--- src/rtl/serial_link_pkg.sv ---
// serial_link_pkg: shared serial link parameters and credit counter type.
package serial_link_pkg;
  localparam int NumCredits = 8;
  typedef logic [$clog2(NumCredits):0] credit_t;
endpackage

--- src/rtl/serial_link_credit_ctrl.sv ---
// serial_link_credit_ctrl: credit-based send flow control with piggybacked credit return.
module serial_link_credit_ctrl #(
  parameter int NumCredits      = serial_link_pkg::NumCredits,
  parameter int ForceSendThresh = NumCredits - 2,
  parameter int DataWidth       = 128
) (
  input  logic                      clk_i,
  input  logic                      rst_ni,
  input  logic                      data_out_valid_i,
  output logic                      data_out_ready_o,
  input  logic [DataWidth-1:0]      data_out_i,
  output logic                      data_out_valid_o,
  input  logic                      data_out_ready_i,
  output logic [DataWidth-1:0]      data_out_o,
  output serial_link_pkg::credit_t  data_out_credits_o,
  output logic                      data_out_credit_only_o,
  input  logic                      data_in_valid_i,
  input  serial_link_pkg::credit_t  data_in_credits_i,
  input  logic                      rx_consumed_i,
  output serial_link_pkg::credit_t  credits_avail_o,
  output serial_link_pkg::credit_t  credits_pending_o,
  output logic                      credit_err_o
);
  typedef serial_link_pkg::credit_t credit_t;
  localparam int W = $clog2(NumCredits) + 2;
  typedef logic [W-1:0] cnt_t;
  localparam cnt_t Max = cnt_t'(NumCredits);
  localparam cnt_t Thr = cnt_t'(ForceSendThresh);
  typedef enum logic {LinkSendIdle, LinkSendBusy} state_e;
  state_e state_q, state_d;
  credit_t avail_q, avail_d, pend_q, pend_d, cred_q, cred_d;
  logic [DataWidth-1:0] data_q, data_d;
  logic co_q, co_d, err_q, err_d;
  logic slot_free, data_load, co_load, load;
  cnt_t avail_sum, pend_sum;
  always_comb begin
    slot_free = state_q == LinkSendIdle || data_out_ready_i;
    data_load = slot_free && data_out_valid_i && avail_q != '0;
    // A credit-only packet also breaks the deadlock where both sides wait for credits.
    co_load = slot_free && !data_load && pend_q != '0 &&
              (cnt_t'(pend_q) >= Thr || (data_out_valid_i && avail_q == '0));
    load = data_load || co_load;
    avail_sum = cnt_t'(avail_q) - cnt_t'(data_load) + (data_in_valid_i ? cnt_t'(data_in_credits_i) : '0);
    pend_sum = (load ? '0 : cnt_t'(pend_q)) + cnt_t'(rx_consumed_i);
    avail_d = avail_sum > Max ? credit_t'(Max) : credit_t'(avail_sum);
    pend_d = pend_sum > Max ? credit_t'(Max) : credit_t'(pend_sum);
    err_d = err_q || avail_sum > Max || pend_sum > Max;
    state_d = load ? LinkSendBusy : slot_free ? LinkSendIdle : state_q;
    data_d = load ? (data_load ? data_out_i : '0) : data_q;
    cred_d = load ? pend_q : cred_q;
    co_d = load ? co_load : co_q;
  end
  always_ff @(posedge clk_i) begin
    if (!rst_ni) begin
      state_q <= LinkSendIdle;
      avail_q <= credit_t'(Max);
      pend_q  <= '0;
      data_q  <= '0;
      cred_q  <= '0;
      co_q    <= 1'b0;
      err_q   <= 1'b0;
    end else begin
      state_q <= state_d;
      avail_q <= avail_d;
      pend_q  <= pend_d;
      data_q  <= data_d;
      cred_q  <= cred_d;
      co_q    <= co_d;
      err_q   <= err_d;
    end
  end
  assign data_out_ready_o       = data_load;
  assign data_out_valid_o       = state_q == LinkSendBusy;
  assign data_out_o             = data_q;
  assign data_out_credits_o     = cred_q;
  assign data_out_credit_only_o = co_q;
  assign credits_avail_o        = avail_q;
  assign credits_pending_o      = pend_q;
  assign credit_err_o           = err_q;
endmodule

--- config.mk ---
export PLATFORM = ihp-sg13g2
export DESIGN_NAME = serial_link_credit_ctrl
export DESIGN_NICKNAME = d
export VERILOG_FILES = /design/src/rtl/serial_link_pkg.sv /design/src/rtl/serial_link_credit_ctrl.sv
export SDC_FILE = /design/constraint.sdc
export NUM_CORES = 1
export LEC_CHECK = 0
export BUFFER_PORTS_ARGS = -buffer_cell sg13g2_buf_2
export CAP_MARGIN = 20
export CORE_AREA = 17 17 167 170
export DETAILED_ROUTE_END_ITERATION = 16
export DIE_AREA = 0 0 184 187
export PLACE_DENSITY_LB_ADDON = 0.12
export RECOVER_POWER = 25
export SKIP_LAST_GASP = 1
export SLEW_MARGIN = 20
export SYNTH_ARGS = -nofsm -noshare
export SYNTH_HDL_FRONTEND = slang
export SYNTH_SLANG_ARGS = --single-unit
--- constraint.sdc ---
create_clock -name clk_i -period 3 [get_ports clk_i]
set_clock_uncertainty 0.15 [all_clocks]
set_input_delay 0.3 -clock clk_i [delete_from_list [all_inputs] [get_ports clk_i]]
set_output_delay 0.3 -clock clk_i [all_outputs]
set_load 0.05 [all_outputs]
; ---- Yosys cells after proc, flatten, opt, wreduce, memory -nomap -nowiden
; Index checks and enable logic that the tools add are counted.
; W data, S select, Z words.
[totals]
input_bits = 138
elab_cells = 40
ff_bits = 143
output_inout_bits = 144
[classes]
reduce_logical = 18
bitwise_logic = 2
add_sub_neg = 3
n_lt_le_gt_ge = 3
mux = 6
[op_table]
columns = op, n
row1 = $mux W128, 1
row2 = $mux W4, 3
row3 = $gt A5 B4 Y1 const B, 2
row4 = $reduce_bool A4 Y1, 2
row5 = $logic_and A1 B1 Y1, 6
row6 = $add A4 B1 Y5, 1
row7 = $add A5 B4 Y5, 1
row8 = $logic_or A1 B1 Y1, 5
row9 = $sub A4 B1 Y5, 1
row10 = $ge A4 B3 Y1 const B, 1
row11 = $logic_not A4 Y1, 1
row12 = $reduce_or A2 Y1, 2
row13 = $mux W1, 2
row14 = $not A1 Y1, 2
row15 = $reduce_bool A2 Y1, 1
row16 = $logic_not A1 Y1, 1

; ---- Longest topological paths before layout
[depth]
ltp_word = 13
depth_mapped = 10
depth_no_buf = 6

; ---- Worst setup path after synthesis
; OpenSTA, ideal clock, no wires.
[synth_timing]
path_type = reg-to-reg
start = register avail_q[0] (netlist: credits_avail_o[0])
end = register pend_q[0] (netlist: credits_pending_o[0])
synth_period_minus_slack_ns = 1.595
required_ns = 2.712
path_stages_with_launch = 10
t_arrival_ns = 1.306
path_slack_ns = 1.405
path_cell_list = dfrbpq_1 buf_4 nor4_2 nand2b_1 a21o_2 a21o_2 buf_8 buf_16 a21o_1 a221oi_1
[synth_via]
elab_chain_cells = 11
[synth_lines]
columns = element, line
row1 = from (decl), serial_link_credit_ctrl.sv:31  ; credit_t avail_q, avail_d, pend_q, pend_d, cred_q, cred_d;
row2 = from (signal assigned), serial_link_credit_ctrl.sv:56  ; avail_q <= credit_t'(Max);
row3 = from (signal assigned), serial_link_credit_ctrl.sv:64  ; avail_q <= avail_d;
row4 = $reduce_bool A4 Y1, serial_link_credit_ctrl.sv:38  ; data_load = slot_free && data_out_valid_i && avail_q != '0;
row5 = $logic_and A1 B1 Y1, serial_link_credit_ctrl.sv:38
row6 = $logic_not A1 Y1, serial_link_credit_ctrl.sv:40  ; co_load = slot_free && !data_load && pend_q != '0 &&
row7 = $logic_and A1 B1 Y1 (3 in a row), serial_link_credit_ctrl.sv:40
row8 = $logic_or A1 B1 Y1 *, serial_link_credit_ctrl.sv:42  ; load = data_load || co_load;
row9 = $mux W4 *, serial_link_credit_ctrl.sv:44  ; pend_sum = (load ? '0 : cnt_t'(pend_q)) + cnt_t'(rx_consumed_i);
row10 = $add A4 B1 Y5 *, serial_link_credit_ctrl.sv:44
row11 = $gt A5 B4 Y1, serial_link_credit_ctrl.sv:46  ; pend_d = pend_sum > Max ? credit_t'(Max) : credit_t'(pend_sum);
row12 = $reduce_or A2 Y1 (no source line), --
row13 = to (signal assigned), serial_link_credit_ctrl.sv:65  ; pend_q <= pend_d;
row14 = to (decl), serial_link_credit_ctrl.sv:31
; Every way passes the cells marked *; elsewhere a longest branch is shown, timed or not.
; A chain may end at the register's enable or synchronous reset.

; ---- Worst setup path in the final report
[layout_timing]
start = register avail_q[3] (netlist: credits_avail_o[3])
end = register data_q[107] (netlist: data_out_o[107])
[layout_via]
elab_chain_cells = 7
[layout_lines]
columns = element, line
row1 = $reduce_bool A4 Y1, serial_link_credit_ctrl.sv:38
row2 = $logic_and A1 B1 Y1, serial_link_credit_ctrl.sv:38
row3 = $logic_not A1 Y1, serial_link_credit_ctrl.sv:40
row4 = $logic_and A1 B1 Y1 (3 in a row), serial_link_credit_ctrl.sv:40
row5 = $logic_or A1 B1 Y1, serial_link_credit_ctrl.sv:42
row6 = to (signal assigned), serial_link_credit_ctrl.sv:66  ; data_q <= data_d;
row7 = to (decl), serial_link_credit_ctrl.sv:32  ; logic [DataWidth-1:0] data_q, data_d;
; Parallel ways exist; a longest one is shown, timed or not.

==> results.md <==
* Detailed Route WL at roughly 34 mm
* Post-synthesis average cell area at around 19 um^2
* Cell repeated most along the worst path: sg13g2_buf_1
* Synth-to-Final Area Change at 63.1%
* Period utilisation layout at about two thirds
* Antenna violations before repair at 0
* Total power divided by cell area at roughly 380 nW/um^2
* Rel. slew slack at between 80% and 90%
* Post-route core utilization at 81.7%
* Achievable Freq at 499 MHz
* Setup repair after global routing missed its margin: no
* Outcome: finished with violations
* Vias per Instance at about 5.5
* Clock sink count at about 140
* IR drop worst, VDD at 0.00429 V
* Setup crit start kind: flop
* Distinct cells, synth at 30
* Grt total ovfl at 0
* Maximum fanout along the worst path at 8
* Starting Density at 50.1%
* Clock latency at the later pin of the worst-skew pair at 0.37 ns
* Path category of the worst min-delay check: primary input to flop
* Non-filler cells in the finished layout at 1,191
* Transition time at the pin with the least slew margin at slightly above 0.3 ns
* Final RePlAce weighted congestion at ~0.60
* Max cap viols at 0
* Count of TritonRoute iterations in the first routing pass at 5
* Full die area at 34,400 um^2
* Type of element capturing the critical path: flop
* Crit-path leading delay family: buffers and inverters
* Flip-flop cell with the highest count after synthesis: sg13g2_dfrbpq_1
* Tap cells at 0
* Sequential element share of the synthesized area at between 60% and 70%
* Sequential cell area at 7010 um^2
* Final setup TNS at 0 ns
* 1st-iter DRT viols at roughly 570
* Number of placed instances with taps included at around 1,000
* Leakage power summed over all cells at approximately 430 nW
* Power after layout at just under 7 mW
* Max-slew violation total from the final report at 0
* Wire length per cell after detailed routing at around 29 um
* Post-route antenna net violation count at 0
* Synth Cell Area at approximately 11,000 um^2
* Row count at 39
* Final critical path time including I/O delays and setup at roughly 2.0 ns
* Required time at the worst-slack endpoint at slightly above 3 ns
* Final routed DRC violation total at 0
* Clock-pin slew on the worst setup and hold paths at around 0.030 ns
* Routed via count at 6,581
* Die Span Y at 187 um
* Area used by multi-input combinational logic at ~3400 um^2
* Type of the worst setup path: flop to flop
* Global-route usage over all layers at about an eighth
* Count of buffers inserted at the top-level ports at between 200 and 300
* Number of placed I/O pins at between 200 and 300
* Post-CTS setup repair buffer count at 0
* Clock buffer count from CTS at between 40 and 50
* Ordered cell list for the critical path: nor4_2, nand2b_1, a21o_2, a21o_2, buf_1, buf_1, buf_1, a22oi_1, nor2_1
* Fraction of layout instances using a drive strength above 1 at 22.1%
* Number of fillers in the final layout at roughly 800
* Maximum cell stage delay along the critical path at around 0.23 ns
* Floorplan die width at around 180 um
* Root buffer cell: sg13g2_buf_8
* Core Area at about 22,000 um^2
* Ant diodes at 0
* CP Data Arrival Time at a little over 2 ns
* #FFs+latches synth at approximately 140
* CTS tree: done
* First-pass GRT wire length at slightly above 50 mm
* Library cell contributing the largest single delay on the critical path: sg13g2_nor4_2
* Count of H-tree levels built during CTS at 5
* Final hold violation count at 0
* Max-fanout violation count at 1
* Total of warnings raised by yosys at 1
* Synthesized instance count at 566
* Max Buffers Root-to-Sink at 3
* Buffers & Inverters on Critical Path at 3
* Failing checks: max-fanout violations
* Final layout net count at about 1,300
* Vias in the first global route at 6,705
* Dpl hpwl at around 23 mm
* Largest net degree at the start of global routing at 17
* Total setup violations reported at the end of the flow at 0
-- Yosys cell counts, types with 4 or more instances --
| cell | instances | share of area [%] |
|---|---|---|
| sg13g2_nand4_1 | 6 | 0.59 |
| sg13g2_xnor2_1 | 7 | 0.92 |
| sg13g2_a21oi_1 | 18 | 1.5 |
| sg13g2_buf_1 | 32 | 2.1 |
| sg13g2_a22oi_1 | 132 | 13 |
| sg13g2_nand2_1 | 18 | 1.2 |
| sg13g2_inv_1 | 8 | 0.40 |
| sg13g2_nand2b_1 | 5 | 0.41 |
| sg13g2_dfrbpq_1 | 143 | 64 |
| sg13g2_o21ai_1 | 10 | 0.82 |
| sg13g2_nor3_1 | 6 | 0.49 |
| sg13g2_buf_2 | 11 | 0.91 |
| sg13g2_buf_8 | 7 | 1.5 |
| sg13g2_nor2_1 | 132 | 8.7 |
| sg13g2_nand3_1 | 4 | 0.33 |
-- logic make-up after synthesis --
kind of cell / share of synthesized area (%)
xor gates and xnor gates: 1.32
DFF: 63.6
muxes: 0.494
buffers and inverters: 5.58
and+or+nand+nor: 12.9
other: 0.0659
AOI/OAI and AO/OA: 16.0
-- tightest hold or removal path, cell delays in order --
cell and delay, ns:
sg13g2_buf_2 0.06, sg13g2_a22oi_1 0.10, sg13g2_nor2_1 0.04
-- power breakdown --
part	internal [mW]	switching, mW
Combinational	0.501	1.01
Clock	1.59	0.708
Sequential	2.93	0.112
-- sequential cells by signal, summed over array words and instances, names as in the netlist --
signal	count
data_out_o	128
credits_avail_o	4
data_out_valid_o	1
credit_err_o	1
credits_pending_o	4
data_out_credits_o	4
data_out_credit_only_o	1
-- repair_timing --
item,in CTS,in global routing
endpoints found under the hold margin,121,1
hold buffers,120,1
gates resized for setup,0,0
-- path summary, 6_finish.rpt --
path	from	end	slack, ns	cells after the start
worst min-delay path	data_out_i[5]	data_out_o[5]	0.02	3
worst max register to register	credits_avail_o[3]	data_out_o[107]	1.0	9
worst min register to register	data_out_credit_only_o	data_out_credit_only_o	0.14	2
worst max-delay path	credits_avail_o[3]	data_out_o[107]	1.0	9
-- routing by layer --
| metal | GRT usage (%) | vias up | part of all wire, % | routed length (um) |
|---|---|---|---|---|
| Metal4 | 0.954 | 0 | 5.0 | 1700 |
| Metal3 | 18.3 | 246 | 40 | 13600 |
| Metal2 | 35.9 | 3093 | 55 | 19000 |
| Metal5 | 0 | - | 0 | 0 |
| Metal1 | - | 3242 | - | - |
-- cell usage in the layout, fill, tap and decap left out --
cell,n
sg13g2_a21o_1,3
sg13g2_a21o_2,2
sg13g2_a21oi_1,18
sg13g2_a221oi_1,1
sg13g2_a22oi_1,132
sg13g2_and2_1,3
sg13g2_and3_1,3
sg13g2_and4_1,1
sg13g2_buf_1,140
sg13g2_buf_16,16
sg13g2_buf_2,211
sg13g2_buf_8,33
sg13g2_dfrbpq_1,143
sg13g2_dlygate4sd3_1,121
sg13g2_inv_1,23
sg13g2_mux2_1,3
sg13g2_nand2_1,18
sg13g2_nand2b_1,5
sg13g2_nand3_1,4
sg13g2_nand4_1,6
sg13g2_nor2_1,132
sg13g2_nor2b_1,1
sg13g2_nor3_1,6
sg13g2_nor4_1,1
sg13g2_nor4_2,1
sg13g2_o21ai_1,10
sg13g2_or3_1,1
sg13g2_tiehi,143
sg13g2_xnor2_1,7
sg13g2_xor2_1,3
-- cell type report --
cell class	instances	area share, %
timing repair buffer	472	27.3
multi-input combinational	361	18.9
tie	143	5.77
clock buffer	49	8.37
inverter	8	0.242
clock inverter	15	0.454
sequential	143	39.0
-- per-stage QoR --
step | hold slack, ns | instance area, um^2 | setup slack (ns)
floorplan | 0.237 | 12100 | 1.41
global placement | 0.133 | 14500 | 1.12
detailed placement | 0.140 | 14500 | 1.05
CTS | 0.000824 | 18100 | 1.03
global route | 0.00654 | 18000 | 0.845
finish | 0.0207 | 18000 | 0.997
No activity file was read; power rests on OpenSTA's default activity.
